File: src/rtl/rat_pkg.sv
`default_nettype none
// ============================================================================
// Module      : rat_pkg
// Description : Shared types for the rational-op scheduler.
// Revision    : 1.0  initial release
// ============================================================================
package rat_pkg;

    localparam int c_RAT_WIDTH_DEF = 32;

    typedef enum logic [1:0] {
        OP_ADD = 2'd0,
        OP_SUB = 2'd1,
        OP_MUL = 2'd2,
        OP_DIV = 2'd3
    } rat_op_e;

    typedef enum logic [1:0] {
        ST_IDLE  = 2'd0,
        ST_ISSUE = 2'd1,
        ST_WAIT  = 2'd2,
        ST_RESP  = 2'd3
    } rat_state_e;

endpackage
`default_nettype wire

File: src/rtl/rat_sched_if.sv
`default_nettype none
// ============================================================================
// Module      : rat_sched_if
// Description : Request, shared-unit and response signals of the scheduler.
//               slave = scheduler view, master = clients/unit/consumer view.
// Revision    : 1.0  initial release
// ============================================================================
interface rat_sched_if
    import rat_pkg::*;
#(
    parameter int NREQ  = 4,
    parameter int WIDTH = c_RAT_WIDTH_DEF
);
    localparam int c_IDW = $clog2(NREQ);

    logic [NREQ-1:0]       req_valid;
    logic [NREQ-1:0]       req_ready;
    logic [2*NREQ-1:0]     req_op;
    logic [WIDTH*NREQ-1:0] req_l_num;
    logic [WIDTH*NREQ-1:0] req_l_den;
    logic [WIDTH*NREQ-1:0] req_r_num;
    logic [WIDTH*NREQ-1:0] req_r_den;

    logic                  u_start;
    logic [1:0]            u_op;
    logic [WIDTH-1:0]      u_l_num;
    logic [WIDTH-1:0]      u_l_den;
    logic [WIDTH-1:0]      u_r_num;
    logic [WIDTH-1:0]      u_r_den;
    logic [WIDTH-1:0]      u_s_num;
    logic [WIDTH-1:0]      u_s_den;
    logic                  u_rdy;

    logic                  rsp_valid;
    logic                  rsp_ready;
    logic [c_IDW-1:0]      rsp_id;
    logic [WIDTH-1:0]      rsp_num;
    logic [WIDTH-1:0]      rsp_den;
    logic                  rsp_dz;
    logic                  rsp_err;

    modport slave (
        input  req_valid, req_op, req_l_num, req_l_den, req_r_num, req_r_den,
        output req_ready,
        output u_start, u_op, u_l_num, u_l_den, u_r_num, u_r_den,
        input  u_s_num, u_s_den, u_rdy,
        output rsp_valid, rsp_id, rsp_num, rsp_den, rsp_dz, rsp_err,
        input  rsp_ready
    );

    modport master (
        output req_valid, req_op, req_l_num, req_l_den, req_r_num, req_r_den,
        input  req_ready,
        input  u_start, u_op, u_l_num, u_l_den, u_r_num, u_r_den,
        output u_s_num, u_s_den, u_rdy,
        input  rsp_valid, rsp_id, rsp_num, rsp_den, rsp_dz, rsp_err,
        output rsp_ready
    );

endinterface
`default_nettype wire

File: src/rtl/rat_rr_arb.sv
`default_nettype none
// ============================================================================
// Module      : rat_rr_arb
// Description : Combinational round-robin picker: first request at or after
//               i_ptr, wrapping, as a one-hot grant.
// Revision    : 1.0  initial release
// ============================================================================
module rat_rr_arb
    import rat_pkg::*;
#(
    parameter int NREQ = 4
) (
    input  wire logic [NREQ-1:0]         i_req,
    input  wire logic [$clog2(NREQ)-1:0] i_ptr,
    output logic      [NREQ-1:0]         o_gnt
);
    localparam int c_PW  = $clog2(NREQ);
    localparam int c_PW1 = c_PW + 1;

    logic [c_PW:0] w_pos;
    logic          w_found;

    always_comb begin
        o_gnt   = '0;
        w_found = 1'b0;
        w_pos   = '0;
        for (int k = 0; k < NREQ; k++) begin
            // One spare bit so ptr+k can be folded back into 0..NREQ-1
            w_pos = {1'b0, i_ptr} + c_PW1'(k);
            if (w_pos >= c_PW1'(NREQ)) begin
                w_pos = w_pos - c_PW1'(NREQ);
            end
            if (!w_found && i_req[w_pos[c_PW-1:0]]) begin
                o_gnt[w_pos[c_PW-1:0]] = 1'b1;
                w_found                = 1'b1;
            end
        end
    end

endmodule
`default_nettype wire

File: src/rtl/rat_sched.sv
`default_nettype none
// ============================================================================
// Module      : rat_sched
// Description : Round-robin scheduler sharing one multi-cycle rational unit
//               among NREQ requesters. Optional watchdog: RAT_SCHED_TIMEOUT_EN.
// Revision    : 1.0  initial release
// ============================================================================
module rat_sched
    import rat_pkg::*;
#(
    parameter int NREQ    = 4,
    parameter int WIDTH   = c_RAT_WIDTH_DEF,
    parameter int TIMEOUT = 64
) (
    input  wire logic  clk,
    input  wire logic  rst,
    rat_sched_if.slave bus
);
    localparam int c_IDW = $clog2(NREQ);

    if (NREQ < 2 || NREQ > 8 || TIMEOUT < 1) begin : g_param_check
        $error("rat_sched: NREQ must be 2..8 and TIMEOUT at least 1");
    end

    rat_state_e       r_state;
    rat_state_e       w_state_nxt;
    logic [c_IDW-1:0] r_ptr;
    logic [c_IDW-1:0] r_id;
    logic [c_IDW-1:0] w_gnt_id;
    logic [c_IDW-1:0] w_ptr_nxt;
    logic [NREQ-1:0]  w_gnt;
    logic [NREQ-1:0]  w_ready;
    logic             w_accept;
    logic             w_rdy_take;
    logic             w_tmo_hit;
    logic             w_rsp_err;

    rat_op_e          r_op;
    rat_op_e          w_sel_op;
    logic [WIDTH-1:0] r_l_num, r_l_den, r_r_num, r_r_den;
    logic [WIDTH-1:0] w_sel_l_num, w_sel_l_den, w_sel_r_num, w_sel_r_den;
    logic [WIDTH-1:0] r_rsp_num, r_rsp_den;
    logic             r_rsp_dz;

    rat_rr_arb #(
        .NREQ (NREQ)
    ) u_arb (
        .i_req (bus.req_valid),
        .i_ptr (r_ptr),
        .o_gnt (w_gnt)
    );

    assign w_ready    = (r_state == ST_IDLE) ? w_gnt : '0;
    assign w_accept   = |(bus.req_valid & w_ready);
    assign w_rdy_take = (r_state == ST_WAIT) && bus.u_rdy;

    always_comb begin
        w_gnt_id    = '0;
        w_sel_op    = OP_ADD;
        w_sel_l_num = '0;
        w_sel_l_den = '0;
        w_sel_r_num = '0;
        w_sel_r_den = '0;
        for (int i = 0; i < NREQ; i++) begin
            if (w_gnt[i]) begin
                w_gnt_id    = c_IDW'(i);
                w_sel_op    = rat_op_e'(bus.req_op[2*i +: 2]);
                w_sel_l_num = bus.req_l_num[WIDTH*i +: WIDTH];
                w_sel_l_den = bus.req_l_den[WIDTH*i +: WIDTH];
                w_sel_r_num = bus.req_r_num[WIDTH*i +: WIDTH];
                w_sel_r_den = bus.req_r_den[WIDTH*i +: WIDTH];
            end
        end
    end

    assign w_ptr_nxt = (w_gnt_id == c_IDW'(NREQ - 1)) ? '0 : w_gnt_id + 1'b1;

    always_ff @(posedge clk or posedge rst) begin
        if (rst) begin
            r_state <= ST_IDLE;
        end else begin
            r_state <= w_state_nxt;
        end
    end

    always_comb begin
        w_state_nxt = r_state;
        case (r_state)
            ST_IDLE:  if (w_accept) w_state_nxt = ST_ISSUE;
            ST_ISSUE: w_state_nxt = ST_WAIT;
            ST_WAIT:  if (bus.u_rdy || w_tmo_hit) w_state_nxt = ST_RESP;
            ST_RESP:  if (bus.rsp_ready) w_state_nxt = ST_IDLE;
            default:  w_state_nxt = ST_IDLE;
        endcase
    end

    always_ff @(posedge clk or posedge rst) begin
        if (rst) begin
            r_ptr     <= '0;
            r_id      <= '0;
            r_op      <= OP_ADD;
            r_l_num   <= '0;
            r_l_den   <= '0;
            r_r_num   <= '0;
            r_r_den   <= '0;
            r_rsp_num <= '0;
            r_rsp_den <= '0;
            r_rsp_dz  <= 1'b0;
        end else begin
            if (w_accept) begin
                r_ptr   <= w_ptr_nxt;
                r_id    <= w_gnt_id;
                r_op    <= w_sel_op;
                r_l_num <= w_sel_l_num;
                r_l_den <= w_sel_l_den;
                r_r_num <= w_sel_r_num;
                r_r_den <= w_sel_r_den;
            end
            if (w_rdy_take) begin
                r_rsp_num <= bus.u_s_num;
                r_rsp_den <= bus.u_s_den;
                r_rsp_dz  <= (bus.u_s_den == '0);
            end else if (w_tmo_hit) begin
                r_rsp_num <= '0;
                r_rsp_den <= '0;
                r_rsp_dz  <= 1'b1;
            end
        end
    end

`ifdef RAT_SCHED_TIMEOUT_EN
    localparam int c_CNT_W = $clog2(TIMEOUT + 1);

    logic [c_CNT_W-1:0] r_tmo_cnt;
    logic               r_rsp_err;

    // Fires on the TIMEOUT-th WAIT cycle that sees no u_rdy
    assign w_tmo_hit = (r_state == ST_WAIT) && !bus.u_rdy &&
                       (r_tmo_cnt == c_CNT_W'(TIMEOUT - 1));

    always_ff @(posedge clk or posedge rst) begin
        if (rst) begin
            r_tmo_cnt <= '0;
            r_rsp_err <= 1'b0;
        end else begin
            if (r_state == ST_ISSUE) begin
                r_tmo_cnt <= '0;
            end else if (r_state == ST_WAIT) begin
                r_tmo_cnt <= r_tmo_cnt + 1'b1;
            end
            if (w_rdy_take) begin
                r_rsp_err <= 1'b0;
            end else if (w_tmo_hit) begin
                r_rsp_err <= 1'b1;
            end
        end
    end

    assign w_rsp_err = r_rsp_err;
`else
    assign w_tmo_hit = 1'b0;
    assign w_rsp_err = 1'b0;
`endif

    assign bus.req_ready = w_ready;
    assign bus.u_start   = (r_state == ST_ISSUE);
    assign bus.u_op      = r_op;
    assign bus.u_l_num   = r_l_num;
    assign bus.u_l_den   = r_l_den;
    assign bus.u_r_num   = r_r_num;
    assign bus.u_r_den   = r_r_den;
    assign bus.rsp_valid = (r_state == ST_RESP);
    assign bus.rsp_id    = r_id;
    assign bus.rsp_num   = r_rsp_num;
    assign bus.rsp_den   = r_rsp_den;
    assign bus.rsp_dz    = r_rsp_dz;
    assign bus.rsp_err   = w_rsp_err;

endmodule
`default_nettype wire

File: src/flat_wrapper.sv
// flat-port wrapper written by rule: the top's interface ports become plain ports
module rat_sched_flat import rat_pkg::*;
#(
    parameter int NREQ    = 4,
    parameter int WIDTH   = c_RAT_WIDTH_DEF,
    parameter int TIMEOUT = 64
)
  (clk, rst, bus_req_valid, bus_req_op, bus_req_l_num, bus_req_l_den, bus_req_r_num, bus_req_r_den, bus_req_ready, bus_u_start, bus_u_op, bus_u_l_num, bus_u_l_den, bus_u_r_num, bus_u_r_den, bus_u_s_num, bus_u_s_den, bus_u_rdy, bus_rsp_valid, bus_rsp_id, bus_rsp_num, bus_rsp_den, bus_rsp_dz, bus_rsp_err, bus_rsp_ready);
  rat_sched_if #(.NREQ(NREQ), .WIDTH(WIDTH)) bus_i ();
  input  wire logic clk;
  input  wire logic rst;
  input wire logic [$bits(bus_i.req_valid)-1:0] bus_req_valid;
  input wire logic [$bits(bus_i.req_op)-1:0] bus_req_op;
  input wire logic [$bits(bus_i.req_l_num)-1:0] bus_req_l_num;
  input wire logic [$bits(bus_i.req_l_den)-1:0] bus_req_l_den;
  input wire logic [$bits(bus_i.req_r_num)-1:0] bus_req_r_num;
  input wire logic [$bits(bus_i.req_r_den)-1:0] bus_req_r_den;
  output wire logic [$bits(bus_i.req_ready)-1:0] bus_req_ready;
  output wire logic [$bits(bus_i.u_start)-1:0] bus_u_start;
  output wire logic [$bits(bus_i.u_op)-1:0] bus_u_op;
  output wire logic [$bits(bus_i.u_l_num)-1:0] bus_u_l_num;
  output wire logic [$bits(bus_i.u_l_den)-1:0] bus_u_l_den;
  output wire logic [$bits(bus_i.u_r_num)-1:0] bus_u_r_num;
  output wire logic [$bits(bus_i.u_r_den)-1:0] bus_u_r_den;
  input wire logic [$bits(bus_i.u_s_num)-1:0] bus_u_s_num;
  input wire logic [$bits(bus_i.u_s_den)-1:0] bus_u_s_den;
  input wire logic [$bits(bus_i.u_rdy)-1:0] bus_u_rdy;
  output wire logic [$bits(bus_i.rsp_valid)-1:0] bus_rsp_valid;
  output wire logic [$bits(bus_i.rsp_id)-1:0] bus_rsp_id;
  output wire logic [$bits(bus_i.rsp_num)-1:0] bus_rsp_num;
  output wire logic [$bits(bus_i.rsp_den)-1:0] bus_rsp_den;
  output wire logic [$bits(bus_i.rsp_dz)-1:0] bus_rsp_dz;
  output wire logic [$bits(bus_i.rsp_err)-1:0] bus_rsp_err;
  input wire logic [$bits(bus_i.rsp_ready)-1:0] bus_rsp_ready;
  assign bus_i.req_valid = bus_req_valid;
  assign bus_i.req_op = bus_req_op;
  assign bus_i.req_l_num = bus_req_l_num;
  assign bus_i.req_l_den = bus_req_l_den;
  assign bus_i.req_r_num = bus_req_r_num;
  assign bus_i.req_r_den = bus_req_r_den;
  assign bus_req_ready = bus_i.req_ready;
  assign bus_u_start = bus_i.u_start;
  assign bus_u_op = bus_i.u_op;
  assign bus_u_l_num = bus_i.u_l_num;
  assign bus_u_l_den = bus_i.u_l_den;
  assign bus_u_r_num = bus_i.u_r_num;
  assign bus_u_r_den = bus_i.u_r_den;
  assign bus_i.u_s_num = bus_u_s_num;
  assign bus_i.u_s_den = bus_u_s_den;
  assign bus_i.u_rdy = bus_u_rdy;
  assign bus_rsp_valid = bus_i.rsp_valid;
  assign bus_rsp_id = bus_i.rsp_id;
  assign bus_rsp_num = bus_i.rsp_num;
  assign bus_rsp_den = bus_i.rsp_den;
  assign bus_rsp_dz = bus_i.rsp_dz;
  assign bus_rsp_err = bus_i.rsp_err;
  assign bus_i.rsp_ready = bus_rsp_ready;
  rat_sched #(.NREQ(NREQ), .WIDTH(WIDTH), .TIMEOUT(TIMEOUT)) u_core (.clk(clk), .rst(rst), .bus(bus_i));
endmodule
File: config.mk
export PLATFORM = asap7
export DESIGN_NAME = rat_sched_flat
export DESIGN_NICKNAME = d
export VERILOG_FILES = /design/src/rtl/rat_pkg.sv /design/src/rtl/rat_sched_if.sv /design/src/rtl/rat_rr_arb.sv /design/src/rtl/rat_sched.sv /design/src/flat_wrapper.sv
export SDC_FILE = /design/constraint.sdc
export NUM_CORES = 1
export LEC_CHECK = 0
export BUFFER_PORTS_ARGS = -buffer_cell BUFx3_ASAP7_75t_R
export CORE_AREA = 1.2 1.2 25.8 26
export CORNER = BC
export DETAILED_ROUTE_END_ITERATION = 8
export DIE_AREA = 0 0 27 27.2
export SYNTH_ARGS = -nofsm -noshare
export SYNTH_HDL_FRONTEND = slang
export SYNTH_SLANG_ARGS = --single-unit
File: constraint.sdc
# times in ps, capacitances in fF
create_clock -name clk -period 600 [get_ports clk]
set_input_delay 90 -clock clk [delete_from_list [all_inputs] [get_ports clk]]
set_output_delay 90 -clock clk [all_outputs]
set_load 5 [all_outputs]
File: asap7_excerpts/config.mk
# From asap7/config.mk (excerpt)
# The design's config.mk overrides what is set with ?=.
export DONT_USE_CELLS          = *x1p*_ASAP7* *xp*_ASAP7*
export DONT_USE_CELLS          += SDF* ICG*
export IO_PLACER_H             ?= M4
export IO_PLACER_V             ?= M5
export MIN_ROUTING_LAYER       ?= M2
export MIN_CLK_ROUTING_LAYER   ?= M4
export MAX_ROUTING_LAYER       ?= M7
File: asap7_excerpts/tech.lef
# From asap7/lef/asap7_tech_1x_201209.lef (excerpt)
LAYER M2
  TYPE ROUTING ;
  DIRECTION HORIZONTAL ;
  WIDTH 0.018 ;
  PITCH 0.045 0.036 ;
END M2
LAYER M3
  TYPE ROUTING ;
  DIRECTION VERTICAL ;
  PITCH 0.036 ;
  WIDTH 0.018 ;
END M3
LAYER M4
  TYPE ROUTING ;
  DIRECTION HORIZONTAL ;
  PITCH 0.048 ;
  WIDTH 0.024 ;
END M4
LAYER M5
  TYPE ROUTING ;
  DIRECTION VERTICAL ;
  PITCH 0.048 ;
  WIDTH 0.024 ;
END M5
LAYER M6
  TYPE ROUTING ;
  DIRECTION HORIZONTAL ;
  PITCH 0.064 ;
  WIDTH 0.032 ;
END M6
LAYER M7
  TYPE ROUTING ;
  DIRECTION VERTICAL ;
  PITCH 0.064 ;
  WIDTH 0.032 ;
  TYPE ROUTING ;
  DIRECTION VERTICAL ;
END M7
# From asap7/lef/asap7sc7p5t_28_R_1x_220121a.lef (excerpt)
SITE asap7sc7p5t
  CLASS CORE ;
  SIZE 0.054 BY 0.270 ;
END asap7sc7p5t
File: asap7_excerpts/setRC.tcl
# From asap7/setRC.tcl (excerpt)
# Resistance in kohm and capacitance in fF, per um of wire. Final timing uses extracted values instead.
set_layer_rc -layer M2 -resistance 4.62311E-02 -capacitance 1.84542E-01
set_layer_rc -layer M3 -resistance 3.63251E-02 -capacitance 1.53955E-01
set_layer_rc -layer M4 -resistance 2.03083E-02 -capacitance 1.89434E-01
set_layer_rc -layer M5 -resistance 1.93005E-02 -capacitance 1.71593E-01
set_layer_rc -layer M6 -resistance 1.18619E-02 -capacitance 1.76146E-01
set_layer_rc -layer M7 -resistance 1.25311E-02 -capacitance 1.47030E-01
set_wire_rc -signal -resistance 3.23151E-02 -capacitance 1.73323E-01
set_wire_rc -clock -resistance 5.13971E-02 -capacitance 1.44549E-01
File: asap7_excerpts/cells.lib
/* An excerpt, not the whole library; the values are those that the flow read. It holds, for a
   selection of cell families, the type with the most total area after synthesis (run 1). It also
   covers part of the worst setup path after layout (run 1). Delay tables are given for some arcs of
   that path, cut to the rows and columns near its slews and loads. Where several tables fit an
   arc's edges, the slowest sets its delay; tables that set no delay on this path are left out. All
   files have the units and conditions of the first. Other cells, attributes and tables are omitted.
   */
/* asap7/lib/NLDM/asap7sc7p5t_AO_RVT_FF_nldm_211120.lib.gz */
library (asap7sc7p5t_AO_RVT_FF_nldm_211120) {
  delay_model : table_lookup;
  capacitive_load_unit (1,ff);
  leakage_power_unit : "1pW";
  time_unit : "1ps";
  voltage_unit : "1V";
  nom_temperature : 0;
  nom_voltage : 0.77;
  operating_conditions (PVT_0P77V_0C) {
    process : 1;
    temperature : 0;
    voltage : 0.77;
  }
  lu_table_template (delay_template_7x7_x1) {
    variable_1 : input_net_transition;
    variable_2 : total_output_net_capacitance;
  }
  cell (AO21x1_ASAP7_75t_R) {
    area : 0.08748;
    pin (Y) {
      direction : output;
      function : "(A1 * A2) + (B)";
      timing () {
        related_pin : "A1";
        timing_sense : positive_unate;
        timing_type : combinational;
        cell_fall (delay_template_7x7_x1) {
          index_1 ("10, 20");
          index_2 ("0.72, 1.44");
          values ( \
            "15.7496, 17.9323", \
            "18.6259, 20.8265" \
          );
        }
      }
    }
    pin (A1) {
      direction : input;
      capacitance : 0.620008;
    }
    pin (A2) {
      direction : input;
      capacitance : 0.634173;
    }
    pin (B) {
      direction : input;
      capacitance : 0.634463;
    }
  }
  cell (AOI22x1_ASAP7_75t_R) {
    area : 0.1458;
    leakage_power () {
      value : 122.703;
    }
    pin (Y) {
      direction : output;
      function : "(!A1 * !B1) + (!A1 * !B2) + (!A2 * !B1) + (!A2 * !B2)";
    }
    pin (A1) {
      direction : input;
      capacitance : 1.19891;
    }
    pin (A2) {
      direction : input;
      capacitance : 1.33496;
    }
    pin (B1) {
      direction : input;
      capacitance : 1.10319;
    }
    pin (B2) {
      direction : input;
      capacitance : 1.24856;
    }
  }
}
/* asap7/lib/NLDM/asap7sc7p5t_INVBUF_RVT_FF_nldm_220122.lib.gz */
library (asap7sc7p5t_INVBUF_RVT_FF_nldm_211120) {
  lu_table_template (delay_template_7x7_x1) {
    variable_1 : input_net_transition;
    variable_2 : total_output_net_capacitance;
  }
  cell (BUFx2_ASAP7_75t_R) {
    area : 0.0729;
    leakage_power () {
      value : 86.9786;
    }
    pin (Y) {
      direction : output;
      function : "A";
    }
    pin (A) {
      direction : input;
      capacitance : 0.577042;
    }
  }
  cell (BUFx6f_ASAP7_75t_R) {
    area : 0.1458;
    pin (Y) {
      direction : output;
      function : "A";
      timing () {
        related_pin : "A";
        timing_sense : positive_unate;
        timing_type : combinational;
        cell_fall (delay_template_7x7_x1) {
          index_1 ("160, 320");
          index_2 ("46.08, 92.16, 184.32");
          values ( \
            "55.8543, 74.0139, 110.301", \
            "69.7688, 87.9994, 124.265" \
          );
        }
      }
    }
    pin (A) {
      direction : input;
      capacitance : 1.33316;
    }
  }
  cell (INVx1_ASAP7_75t_R) {
    area : 0.04374;
    leakage_power () {
      value : 32.6162;
    }
    pin (Y) {
      direction : output;
      function : "!A";
    }
    pin (A) {
      direction : input;
      capacitance : 0.683716;
    }
  }
}
/* asap7/lib/NLDM/asap7sc7p5t_OA_RVT_FF_nldm_211120.lib.gz */
library (asap7sc7p5t_OA_RVT_FF_nldm_211120) {
  lu_table_template (delay_template_7x7_x1) {
    variable_1 : input_net_transition;
    variable_2 : total_output_net_capacitance;
  }
  cell (OA222x2_ASAP7_75t_R) {
    area : 0.17496;
    leakage_power () {
      value : 140.729;
    }
    pin (Y) {
      direction : output;
      function : "(A1 * B1 * C1) + (A1 * B1 * C2) + (A1 * B2 * C1) + (A1 * B2 * C2) + (A2 * B1 * C1) + (A2 * B1 * C2) + (A2 * B2 * C1) + (A2 * B2 * C2)";
      timing () {
        related_pin : "C1";
        timing_sense : positive_unate;
        timing_type : combinational;
        when : "(A1 * A2 * B1 * B2 * !C2)";
        cell_fall (delay_template_7x7_x1) {
          index_1 ("80, 160, 320");
          index_2 ("1.44, 2.88, 5.76");
          values ( \
            "42.5585, 45.4349, 49.9516", \
            "55.1489, 58.3469, 63.0898", \
            "73.2294, 76.8359, 82.1719" \
          );
        }
      }
    }
    pin (A1) {
      direction : input;
      capacitance : 0.652848;
    }
    pin (A2) {
      direction : input;
      capacitance : 0.609361;
    }
    pin (B1) {
      direction : input;
      capacitance : 0.608128;
    }
    pin (B2) {
      direction : input;
      capacitance : 0.56258;
    }
    pin (C1) {
      direction : input;
      capacitance : 0.611638;
    }
    pin (C2) {
      direction : input;
      capacitance : 0.578249;
    }
  }
}
/* asap7/lib/NLDM/asap7sc7p5t_SEQ_RVT_FF_nldm_220123.lib */
library (asap7sc7p5t_SEQ_RVT_FF_nldm_220123) {
  lu_table_template (delay_template_7x7) {
    variable_1 : input_net_transition;
    variable_2 : total_output_net_capacitance;
  }
  cell (DFFASRHQNx1_ASAP7_75t_R) {
    area : 0.37908;
    leakage_power () {
      value : 190.671;
    }
    pin (QN) {
      direction : output;
      function : "IQN";
      timing () {
        related_pin : "CLK";
        timing_sense : non_unate;
        timing_type : rising_edge;
        cell_rise (delay_template_7x7) {
          index_1 ("5, 10, 20");
          index_2 ("5.76, 11.52, 23.04");
          values ( \
            "55.9834, 72.4464, 103.23", \
            "57.5094, 74.0094, 104.727", \
            "60.2201, 76.7139, 107.432" \
          );
        }
      }
    }
    pin (CLK) {
      direction : input;
      capacitance : 0.503152;
    }
    pin (D) {
      direction : input;
      capacitance : 0.623429;
    }
    pin (RESETN) {
      direction : input;
      capacitance : 0.802909;
    }
    pin (SETN) {
      direction : input;
      capacitance : 1.16446;
    }
    ff (IQN,IQNN) {
      clear : "!SETN";
      clocked_on : "CLK";
      next_state : "!D";
      preset : "!RESETN";
    }
  }
}
* Word level (Yosys, flattened, before mapping)
Index checks and enable logic that the tools add are counted.
** Operators by class
- $add $sub $neg :: 8
- $lt $le $gt $ge :: 12
- Equality and inequality tests :: 7
- Multiplexer cells :: 59
- Bitwise logic cells :: 4
- Reductions and logical operators :: 15
** Operators by type and width (number)
- $mux W32 :: 18
- $logic_not A32 Y1 :: 1
- $mux W2 :: 14
- $mux W4 :: 5
- $mux W1 :: 13
- $lt A2 B3 Y1 const B :: 4
- $or A4 B4 Y4 :: 3
- $ge A3 B3 Y1 const B :: 3
- $bmux W1 S2 :: 4
- $demux W1 S2 :: 4
- $ge A2 B1 Y1 const B :: 4
- $logic_and A1 B1 Y1 :: 8
- $pmux W2 S4 :: 1
- $sub A2 B1 Y2 const B :: 4
- $add A2 B2 Y3 const B :: 2
- $eq A2 B2 Y1 const B :: 3
- $and A4 B4 Y4 :: 1
- $ne A2 B1 Y1 const B :: 2
- $reduce_or A4 Y1 :: 1
- $add A2 B1 Y3 const B :: 1
- $ge A2 B3 Y1 const B :: 1
- $logic_not A1 Y1 :: 3
- $reduce_and A3 Y1 :: 1
- $add A2 B1 Y2 const B :: 1
- 3 further kinds :: 3
** Storage, ports and cells
- Register bits :: 201
- Bits of input ports :: 592
- Output and inout port bits :: 204
- Logic and storage cells :: 116

* Logic depth before layout (Yosys ltp)
Gate-level depths: netlist (run 1).
- Word-level depth :: 19
- Mapped depth :: 9
- Gate-level depth less buffers :: 5

* Hierarchy
A second synthesis (run 1) with hierarchy kept.
** Unflattened totals
- Cell total of the unflattened synthesis :: 1540
- Area, all modules :: 196.815 um^2
** By module, submodules not included
- rat_sched :: instances 1, cells each 1521, area each 194.760 um^2, sequential area each 76.195 um^2
- rat_rr_arb :: instances 1, cells each 19, area each 2.056 um^2, sequential area each 0.000 um^2

* Worst setup path after synthesis (run 1)
Ideal clock, no wire load.
- Path kind :: input -> output
- From :: in bus_req_valid[3]
- To :: out bus_req_ready[2]
- Arrival :: 193.8 ps
- Data required time :: 510.0 ps
- Setup slack :: 316.2 ps
- Cell stages on the path :: 5
- Buffers on the path :: 1
- Cells stage by stage :: OR2x2 -> OA21x2 -> AO221x2 -> BUFx2 -> NOR2x1
** On the way
- Word-level cells in the longest chain between the ends :: 13
- Elaborated cells between the ends (all ways) :: 25
- Those cells by class :: 16 x mux; 3 x bitwise; 6 x reduce/logical
** RTL lines
- start: declaration :: RTL line flat_wrapper.sv:12 : input wire logic [$bits(bus_i.req_valid)-1:0] bus_req_valid;
- $bmux W1 S2 :: RTL line rat_rr_arb.sv:33 : if (!w_found && i_req[w_pos[c_PW-1:0]]) begin
- $mux W1 (not written as such) :: RTL line rat_rr_arb.sv:33
- $mux W1 :: RTL line rat_rr_arb.sv:33
- $logic_not A1 Y1 :: RTL line rat_rr_arb.sv:33
- $logic_and A1 B1 Y1 :: RTL line rat_rr_arb.sv:33
- $mux W1 :: RTL line rat_rr_arb.sv:33
- $logic_not A1 Y1 :: RTL line rat_rr_arb.sv:33
- $logic_and A1 B1 Y1 :: RTL line rat_rr_arb.sv:33
- $mux W1 :: RTL line rat_rr_arb.sv:33
- $logic_not A1 Y1 :: RTL line rat_rr_arb.sv:33
- $logic_and A1 B1 Y1 :: RTL line rat_rr_arb.sv:33
- $mux W4 * :: RTL line rat_rr_arb.sv:33
- $mux W4 * :: RTL line rat_sched.sv:53 : assign w_ready = (r_state == ST_IDLE) ? w_gnt : '0;
- end: declaration :: RTL line flat_wrapper.sv:18 : output wire logic [$bits(bus_i.req_ready)-1:0] bus_req_ready;
Mark *: on every way between the ends. The rest lies on a longest branch, timed or not. The select of a mux whose other input is x is not followed.

* Worst setup path after layout (run 1)
- From :: reg u_core.r_ptr[1]
- To :: reg u_core.r_r_num[22] (netlist: u_core.bus.u_r_num[22])
** On the way
- Word-level cells in the longest chain between the ends :: 18
- Elaborated cells between the ends (all ways) :: 66
- Those cells by class :: 7 x add/sub; 12 x order compare; 32 x mux; 4 x bitwise; 11 x reduce/logical
** RTL lines
- start: declaration :: RTL line rat_sched.sv:27 : logic [c_IDW-1:0] r_ptr;
- start signal: assignment :: RTL line rat_sched.sv:111 : r_ptr <= w_ptr_nxt;
- branches (longest 13 deep; another with $add A2 B1 Y3)
- $mux W4 * :: RTL line rat_rr_arb.sv:33
- $mux W32 (4 in a row) :: RTL line rat_sched.sv:65 : if (w_gnt[i]) begin
- end signal: assignment :: RTL line rat_sched.sv:116 : r_r_num <= w_sel_r_num;
- end: declaration :: RTL line rat_sched.sv:40 : logic [WIDTH-1:0] r_l_num, r_l_den, r_r_num, r_r_den;
Every way passes the cells marked *. The select of a mux whose other input is x is not followed.
A chain may end at the register's enable or synchronous reset.

* The excerpt's cells in the synthesized netlist (run 1)
** Instances and area
- DFFASRHQNx1 :: number 201, area 76.195 um^2
- INVx1 :: number 595, area 26.025 um^2
- OA222x2 :: number 130, area 22.745 um^2
- AOI22x1 :: number 130, area 18.954 um^2
- BUFx2 :: number 79, area 5.759 um^2
- BUFx6f :: number 9, area 1.312 um^2
- AO21x1 :: number 4, area 0.350 um^2
- other types (19) :: number 323, area 34.059 um^2
- all cells :: number 1471, area 185.399 um^2

* Cell delays on the worst setup path of the routed design (run 1)
With extracted wires. A load is pins plus wire; the timer also models wire resistance, so a delay can differ from the table's value at that load.
** Start of the path
- Path kind :: register -> register
- Clock arrival at the launching flip-flop :: 63.2 ps
** Arc by arc
- DFFASRHQNx1 :: pins CLK -> QN, edges rise -> rise, wire delay to the input 0.0 ps, input slew 17.3 ps, load 8.77 fF, arc delay 67.0 ps, output arrival 130.3 ps
- INVx4 :: pins A -> Y, edges rise -> fall, wire delay to the input 2.2 ps, input slew 64.6 ps, load 3.28 fF, arc delay 10.8 ps, output arrival 143.2 ps
- AO21x1 :: pins A1 -> Y, edges fall -> fall, wire delay to the input 0.2 ps, input slew 15.3 ps, load 0.65 fF, arc delay 17.1 ps, output arrival 160.5 ps
- AO221x2 :: pins B1 -> Y, edges fall -> fall, wire delay to the input 0.0 ps, input slew 6.9 ps, load 41.76 fF, arc delay 50.8 ps, output arrival 211.4 ps
- BUFx6f :: pins A -> Y, edges fall -> fall, wire delay to the input 49.4 ps, input slew 188.3 ps, load 73.36 fF, arc delay 43.9 ps, output arrival 304.6 ps
- OA222x2 :: pins C1 -> Y, edges fall -> fall, wire delay to the input 102.8 ps, input slew 323.7 ps, load 2.13 fF, arc delay 75.3 ps, output arrival 482.7 ps
- AOI22x1 :: pins B1 -> Y, edges fall -> rise, wire delay to the input 0.3 ps, input slew 18.8 ps, load 0.72 fF, arc delay 12.4 ps, output arrival 495.5 ps
** End of the path
- Arrival :: 495.5 ps
- Data required time :: 643.7 ps
- Setup slack :: 148.1 ps

==> results.ini, run 1 <==
[floorplanning]
dieWidth_um = 27
io_pins = 796
coreArea_um2 = 602
dieArea_um2 = 734
rows = 91
start_util = 0.308
die_h_um = 27.2

[clock_tree]
clk_latency_ps = 63
postCtsSetupRepairBufs = 0
htreeDepth = 1
numCtsBuffers = 13
clock_sinks = 201
clock-root-buffer = BUFx8
clk_pin_slew_ps = 17
cts_buffer_depth = 3
cts_tree = done
ctsHoldBuffers = 0
cts_resized = 0

[final_layout]
fillers = 3161
layout-drive-gt1-share = 0.437
multi_input_area_um2 = 73.9
register_area_um2 = 76.2
utilization = 0.443
layout.nets = 2987
diodes = 0
area_growth_syn_to_layout_pct = 43.9

[synth]
synth_area_per_cell_um2 = 0.126
ys_warn_count = 1
ys_seq_area_frac = 0.411
synth_cell_types = 26
synthCells = 1471
netlist_area_um2 = 185
synth-seq-cells = 201

[route]
wl_m3_um = 2900
dr_total_vias = 17800
routed-wl-m4_um = 1360
drt-initial-drc-count = 418
wl_per_cell_um = 2.88
firstDrtPassIters = 4
wirelength_um = 7440
wl_m2_um = 2440
remaining_drc_errors = 0
vias_per_cell = 6.91
ant_nets = 0

[timing]
hold_viol_final = 0
period_minus_slack_ps = 452
max-slew-margin-rel = -0.0381
slew_viol_final = 24
worst_slew_pin_slew_ps = 332
setup_viol = 0
fmaxAchievable_mhz = 2210
rsz0062_at_grt = no
skew_ps = 7.22
setup_tns_ps = 0
worst_slack_ps = 148
period_share = 0.753

[worst_setup_path]
cp.buffers_inverters = 2
slowest_delay_ps = 75
critPathKind = flip-flop to flip-flop
r2r_start = u_core.r_ptr[1]$_DFFE_PP0P_
end_kind = flip-flop
worstPathCellList = INVx4 > AO21x1 > AO221x2 > BUFx6f > OA222x2 > AOI22x1
startpoint_type = flip-flop
cpLargestDelayFamily = compound AO/OA/AOI/OAI gates
cp_max_fo = 88
required_ps = 644
cp.arrival_ps = 496
worstSetupStartpoint = u_core.r_ptr[1]$_DFFE_PP0P_
critPathSlowestCell = OA222x2

[power_and_ir_drop]
ir_worst_vdd_mv = 3.36
power.leakage_nw = 133
p_total_mw = 3.75
p_per_area_mw_per_mm2 = 14100

[global_route]
grt_pass1_wl_um = 10500
first_global_vias = 16900
grt_use_total = 0.117
grt_start_max_net_pins = 89
overflow = 0

[job]
drv_cap = 0

[place]
dp_hpwl_um = 6120
place_ws_ps = 226
place.gp.congestion = 0.615
port_buffers = 794

[run_status]
failed_checks = max-slew violations
outcome = finished, violations left

[hold_path]
worstHoldStart = bus_rsp_ready
hp-class = input pin to flip-flop

[final cells by class]
cell class | instances | share of cell area
Clock buffer | 17 | 0.0158
Clock inverter | 3 | 0.000874
Inverter | 596 | 0.0980
Multi-Input combinational cell | 563 | 0.277
Sequential cell | 201 | 0.286
Tap cell | 182 | 0.0199
Tie cell | 202 | 0.0331
Timing Repair Buffer | 818 | 0.270
[worst register-to-register path: stages, from the launching register on]
cell	delay, ps
DFFASRHQNx1	67
INVx4	13
AO21x1	17
AO221x2	51
BUFx6f	93
OA222x2	178
AOI22x1	13
[cells in the final DEF, fill, tap and decap left out, drive strengths merged]
master / n
AND2: 4
AND3: 3
AO21: 4
AO221: 4
AOI21: 133
AOI211: 2
AOI22: 130
BUF: 835
DFFASRHQN: 201
INV: 599
NAND2: 3
NOR2: 5
OA21: 66
OA222: 130
OAI21: 2
OR2: 4
OR3: 64
OR4: 4
OR5: 5
TIEHI: 201
TIELO: 1
[registers in the layout (all words and copies together) (netlist names), 32 cells and up]
register	flops
u_core.bus.u_l_num	32
u_core.bus.rsp_den	32
u_core.bus.u_l_den	32
u_core.bus.u_r_den	32
u_core.bus.rsp_num	32
u_core.bus.u_r_num	32
[worst paths after layout]
kind | slack [ps] | depth (start not counted) | to
max in group asynchronous | 417 | 3 | u_core.bus.rsp_num[24]$_DFFE_PP0P_
min in group asynchronous | 49 | 2 | u_core.bus.rsp_den[24]$_DFFE_PP0P_
hold reg to reg | 39 | 1 | u_core.bus.u_r_den[0]$_DFFE_PP0P_
setup / recovery | 148 | 6 | u_core.bus.u_r_num[22]$_DFFE_PP0P_
setup reg to reg | 148 | 6 | u_core.bus.u_r_num[22]$_DFFE_PP0P_
hold / removal | 35 | 2 | u_core.r_state[1]$_DFFE_PP0P_
[per-stage QoR]
stage / std cells / instance area [µm²] / hold slack [ps]
after floorplan: 1671 / 194 / 36.9
after global placement: 2562 / 262 / 38.1
after detailed placement: 2562 / 262 / 38.4
after CTS: 2582 / 267 / 31.9
after global routing: 2582 / 267 / 32.1
final: 2582 / 267 / 35.4
[Yosys cell counts]
| cell | instances | share of area |
|---|---|---|
| OA21x2 | 66 | 0.036 |
| BUFx2 | 79 | 0.031 |
| DFFASRHQNx1 | 201 | 0.41 |
| NAND2x1 | 3 | 0.0014 |
| OR4x1 | 4 | 0.0022 |
| AND2x2 | 4 | 0.0019 |
| OAI21x1 | 2 | 0.0013 |
| OR3x1 | 64 | 0.030 |
| INVx1 | 595 | 0.14 |
| OR5x1 | 5 | 0.0031 |
| BUFx12f | 2 | 0.0028 |
| AOI22x1 | 130 | 0.10 |
| OA222x2 | 130 | 0.12 |
| BUFx3 | 19 | 0.0090 |
| INVx4 | 1 | 0.00047 |
| TIELOx1 | 1 | 0.00024 |
| AOI211x1 | 2 | 0.0019 |
| BUFx6f | 9 | 0.0071 |
| AND3x1 | 3 | 0.0014 |
| AO221x1 | 2 | 0.0016 |
| AO21x1 | 4 | 0.0019 |
| AO221x2 | 2 | 0.0017 |
| AOI21x1 | 133 | 0.084 |
| OR2x2 | 4 | 0.0019 |
| NOR2x1 | 5 | 0.0024 |
| TIEHIx1 | 1 | 0.00024 |
[layer usage]
layer / up-vias / global-route usage
M7: - / 0
M6: 0 / 0
M5: 2 / 0.0634
M4: 438 / 0.0852
M3: 1634 / 0.195
M2: 9317 / 0.241
M1: 6446 / -
[logic make-up after synthesis]
family | count (synthesis) | share of synthesized area
AO/OA/AOI/OAI | 471 | 0.353
buffers and inverters | 705 | 0.191
flip-flops | 201 | 0.411
other | 2 | 0.000472
AND/OR/NAND/NOR | 92 | 0.0445
[power by group]
group	switching, mW	internal, mW	leakage (nW)
clock	0.183	0.196	4.27
combinational	1.30	0.980	104
sequential	0.172	0.917	24.6
Note: power is estimated with default switching activity, not from simulation.
==> run 2, diff against run 1 <==
==> constraint.sdc (replaced) <==
# times in ps, capacitances in fF
create_clock -name clk -period 390 [get_ports clk]
set_input_delay 58.5 -clock clk [delete_from_list [all_inputs] [get_ports clk]]
set_output_delay 58.5 -clock clk [all_outputs]
set_load 5 [all_outputs]
==> results.ini, run 2 (synthesis results as in run 1) <==
[run_status]
outcome = completed

[final_layout]
register_area_um2 = 76.2
multi_input_area_um2 = 73.9
area_growth_syn_to_layout_pct = 45.6
instances_no_fill = 2608
final_common_cell = BUFx3
layout.nets = 3012
mostFrequentLayoutCells = 827 x BUFx3, 594 x INVx1, 201 x DFFASRHQNx1, 201 x TIEHIx1, 133 x AOI21x1
layout-drive-gt1-share = 0.443
fin_area_um2 = 270
fillers = 3116
diodes = 0

[global_route]
overflow = 0
grt_use_total = 0.119
first_global_vias = 17000
grt_start_max_net_pins = 69
grt_pass1_wl_um = 10700

[clock_tree]
clock_sinks = 201
cts_buffer_depth = 3
clock-root-buffer = BUFx8
numCtsBuffers = 13
clk_latency_ps = 62
postCtsSetupRepairBufs = 0
htreeDepth = 1
cts_tree = done
clk_pin_slew_ps = 16

[timing]
skew_ps = 5.05
max-slew-margin-rel = 0.357
hold_viol_final = 0
period_minus_slack_ps = 310
setup_viol = 0
setup_tns_ps = 0
worst_slew_pin_slew_ps = 206
fmaxAchievable_mhz = 3230
hold_ws_ps = 9.11
period_share = 0.795
rsz0062_at_grt = no
slew_viol_final = 0

[worst_setup_path]
worstSetupStartpoint = u_core.r_ptr[1]$_DFFE_PP0P_
r2r_start = u_core.r_ptr[1]$_DFFE_PP0P_
end_kind = output pin
cpLargestDelayFamily = flip-flops
r2r_end = u_core.bus.u_r_den[22]$_DFFE_PP0P_
cp.arrival_ps = 251
required_ps = 332
slowest_delay_ps = 65
cp-endpoint = bus_req_ready[1]
reg2regPathDepth = 6
critPathSlowestCell = DFFASRHQNx1
critPathKind = flip-flop to output pin
rrSetupSlack_ps = 118
worstPathCellList = INVx4 > AO21x1 > AO221x2 > NOR2x1 > BUFx3
cp.buffers_inverters = 2
cp_max_fo = 24
startpoint_type = flip-flop
path_depth = 5

[floorplanning]
coreArea_um2 = 602
dieArea_um2 = 734
io_pins = 796
dieWidth_um = 27
rows = 91
die_h_um = 27.2
start_util = 0.308

[power_and_ir_drop]
ir_worst_vdd_mv = 4.96
p_per_area_mw_per_mm2 = 21500
power.leakage_nw = 136

[route]
drt-initial-drc-count = 359
dr_total_vias = 18000
ant_nets = 0
vias_per_cell = 6.91
remaining_drc_errors = 0
wirelength_um = 7610
wl_per_cell_um = 2.92
firstDrtPassIters = 4

[hold_path]
hp-class = input pin to flip-flop

[place]
place.gp.congestion = 0.620
dp_hpwl_um = 6350
port_buffers = 794
placed_cell_area_um2 = 265
place_inst = 2586

[job]
drv_cap = 0

==> run 2: how the worst min path moves through the flow <==
stage / start / endpoint / slack (ps) / cells past startpoint
after floorplan: u_core.bus.rsp_dz$_DFFE_PP0P_ / u_core.bus.rsp_dz$_DFFE_PP0P_ / 37 / 1
after global placement: u_core.bus.rsp_dz$_DFFE_PP0P_ / u_core.bus.rsp_dz$_DFFE_PP0P_ / 38 / 1
after detailed placement: u_core.bus.u_l_num[26]$_DFFE_PP0P_ / u_core.bus.u_l_num[26]$_DFFE_PP0P_ / 38 / 1
after CTS: bus_req_r_num[11] / u_core.bus.u_r_num[11]$_DFFE_PP0P_ / 7 / 3
after global routing: bus_req_l_den[24] / u_core.bus.u_l_den[24]$_DFFE_PP0P_ / 5 / 3
final: bus_req_r_num[11] / u_core.bus.u_r_num[11]$_DFFE_PP0P_ / 9 / 3
==> run 2: cell type report <==
cell class / instances / share of cell area
well taps: 182 / 0.0197
repair buffers: 843 / 0.276
clock buffers: 19 / 0.0176
flip-flops and latches: 201 / 0.282
inverters: 596 / 0.0969
tie cells: 202 / 0.0327
clock inverters: 2 / 0.000702
multi-input cells: 563 / 0.274
==> run 2: report_power, final <==
| part | internal [mW] | leakage, nW | switching [mW] | total (mW) |
|---|---|---|---|---|
| Clock | 0.338 | 4.75 | 0.289 | 0.627 |
| Sequential | 1.41 | 24.6 | 0.266 | 1.68 |
| Combinational | 1.49 | 107 | 2.02 | 3.51 |
| Total | 3.24 | 136 | 2.57 | 5.81 |
==> run 2: worst reg2reg max path, stage delays in order (launching register included) <==
cell and delay [ps]:
DFFASRHQNx1 65, INVx4 12, AO21x1 17, AO221x2 48, BUFx3 38, OA222x2 65
AOI22x1 11
==> run 2: timing repair <==
item	4_1_cts	5_1_grt
resized for setup	0	0
endpoints found under the hold margin	1	0
hold buffers	1	0
==> run 2: stage by stage <==
| stage | util | setup slack (ps) | power [mW] |
|---|---|---|---|
| floorplan | - | 146 | 4.13 |
| global placement | 0.440 | 128 | 5.19 |
| detailed placement | 0.440 | 122 | 5.21 |
| CTS | 0.448 | 79.1 | 5.84 |
| global route | 0.448 | 70.3 | 6.00 |
| finish | 0.448 | 80.1 | 5.81 |
==> run 2: per-layer routing <==
layer / track usage / share of wire / vias up / wire [µm]
M1: - / - / 6497 / -
M2: 0.251 / 0.34 / 9501 / 2570
M3: 0.195 / 0.38 / 1617 / 2920
M4: 0.0841 / 0.18 / 417 / 1340
M5: 0.0667 / 0.10 / 2 / 773
M6: 0 / 0 / 0 / 0
M7: 0 / 0 / - / 0
==> run 3, diff against run 2 <==
==> constraint.sdc (replaced) <==
# times in ps, capacitances in fF
create_clock -name clk -period 265 [get_ports clk]
set_input_delay 39.75 -clock clk [delete_from_list [all_inputs] [get_ports clk]]
set_output_delay 39.75 -clock clk [all_outputs]
set_load 5 [all_outputs]
==> results.ini, run 3 (synthesis results as in run 1) <==
[run_status]
outcome = finished, violations left
failed_checks = negative setup slack

[final_layout]
fin_area_um2 = 295
layout.nets = 3332
final_common_cell = BUFx3
area_growth_syn_to_layout_pct = 59.3
mostFrequentLayoutCells = 827 x BUFx3, 594 x INVx1, 298 x BUFx2
diodes = 0
layout-drive-gt1-share = 0.509
instances_no_fill = 2928
utilization = 0.490

[place]
place_ws_ps = 16.9
place.gp.congestion = 0.613
place_inst = 2597
port_buffers = 794
dp_hpwl_um = 6470
placed_cell_area_um2 = 267

[worst_setup_path]
critical_path.most_common_cell = BUFx6f
worstPathCellList = BUFx3 > BUFx6f > AO21x1 > AO221x2 > BUFx6f > NOR2x2 > BUFx6f
cp_max_fo = 5
required_ps = 225
slowest_delay_ps = 53
critPathSlowestCell = DFFASRHQNx1
cpLargestDelayFamily = buffers and inverters
reg2regPathDepth = 9
cp.arrival_ps = 233
critPathKind = flip-flop to output pin
startpoint_type = flip-flop
cp.buffers_inverters = 4
path_depth = 7
end_kind = output pin

[clock_tree]
clock-root-buffer = BUFx8
clk_latency_ps = 64
cts_tree = done
htreeDepth = 1
clk_pin_slew_ps = 15
clock_sinks = 201
cts_buffer_depth = 3
numCtsBuffers = 13

[route]
vias_per_cell = 6.79
ant_nets = 0
drt-initial-drc-count = 385
remaining_drc_errors = 0
dr_total_vias = 19900
wirelength_um = 8060
firstDrtPassIters = 4
wl_per_cell_um = 2.75

[timing]
fmaxAchievable_mhz = 3660
setup_viol = 2
hold_viol_final = 0
skew_ps = 6.66
rsz0062_at_grt = yes
worst_slew_pin_slew_ps = 114
hold_ws_ps = 1.90
period_share = 1.03
worst_slack_ps = -8.01
slew_viol_final = 0
setup_tns_ps = -8.67
period_minus_slack_ps = 273
max-slew-margin-rel = 0.644

[floorplanning]
dieArea_um2 = 734
dieWidth_um = 27
coreArea_um2 = 602
io_pins = 796
die_h_um = 27.2
start_util = 0.308
rows = 91

[global_route]
grt_pass1_wl_um = 11400
overflow = 0
grt_start_max_net_pins = 69
grt_use_total = 0.125
first_global_vias = 18700

[power_and_ir_drop]
p_per_area_mw_per_mm2 = 30000
ir_worst_vdd_mv = 7.64
power.leakage_nw = 154
p_total_mw = 8.86

[hold_path]
hp-class = input pin to flip-flop
holdPathStages = 4

[job]
drv_cap = 0

run 3: cell types whose count changed in the layout (fill, tap and decap cells not counted), sizes merged:
cell     change
BUF        +318
CKINVDC      +1
INV          +1
run 3: path summary, 6_finish.rpt:
path	start	endpoint	slack, ps
worst min register to register	u_core.bus.u_r_den[24]$_DFFE_PP0P_	u_core.bus.u_r_den[24]$_DFFE_PP0P_	39
worst min-delay path	bus_req_l_num[83]	u_core.bus.u_l_num[19]$_DFFE_PP0P_	2
worst max-delay path	u_core.r_ptr[1]$_DFFE_PP0P_	bus_req_ready[3]	-8
min in group asynchronous	rst	u_core.bus.rsp_den[11]$_DFFE_PP0P_	13
max in group asynchronous	rst	u_core.bus.u_l_den[21]$_DFFE_PP0P_	166
worst max register to register	u_core.r_ptr[1]$_DFFE_PP0P_	u_core.bus.u_r_num[17]$_DFFE_PP0P_	2
run 3: worst reg2reg max path, stage delays in order (launching register included):
cell and delay (ps):
DFFASRHQNx1 53, BUFx3 21, BUFx6f 14, AO21x1 14, AO221x2 28, BUFx6f 15, BUFx3 24, BUFx4f 29
OA222x2 39, AOI22x1 11
run 3: power breakdown:
group          internal [mW]  switching [mW]
sequential              2.07           0.396
combinational           2.44            3.06
clock                  0.449           0.437
total                   4.97            3.89
run 3: final cells by class:
type | count | area [µm²]
fill | 3099 | 307
timing repair buffer | 1163 | 99.9
sequential | 201 | 76.2
multi-input combinational | 563 | 74.1
inverter | 596 | 26.2
tie | 202 | 8.84
tap | 182 | 5.31
clock buffer | 17 | 4.23
clock inverter | 4 | 0.583
run 3: timing repair:
action,4_1_cts,5_1_grt
endpoints found under the setup margin,3,55
cloned,0,2
hold buffers,280,16
pin swaps,4,4
setup buffers,7,5
endpoints found under the hold margin,167,14
gates resized for setup,14,8
run 3: per-layer routing:
layer / global-route usage / wire length, µm
M3: 0.228 / 3430
M4: 0.0797 / 1370
M7: 0 / 0
M5: 0.0501 / 592
M2: 0.263 / 2660
M6: 0 / 4
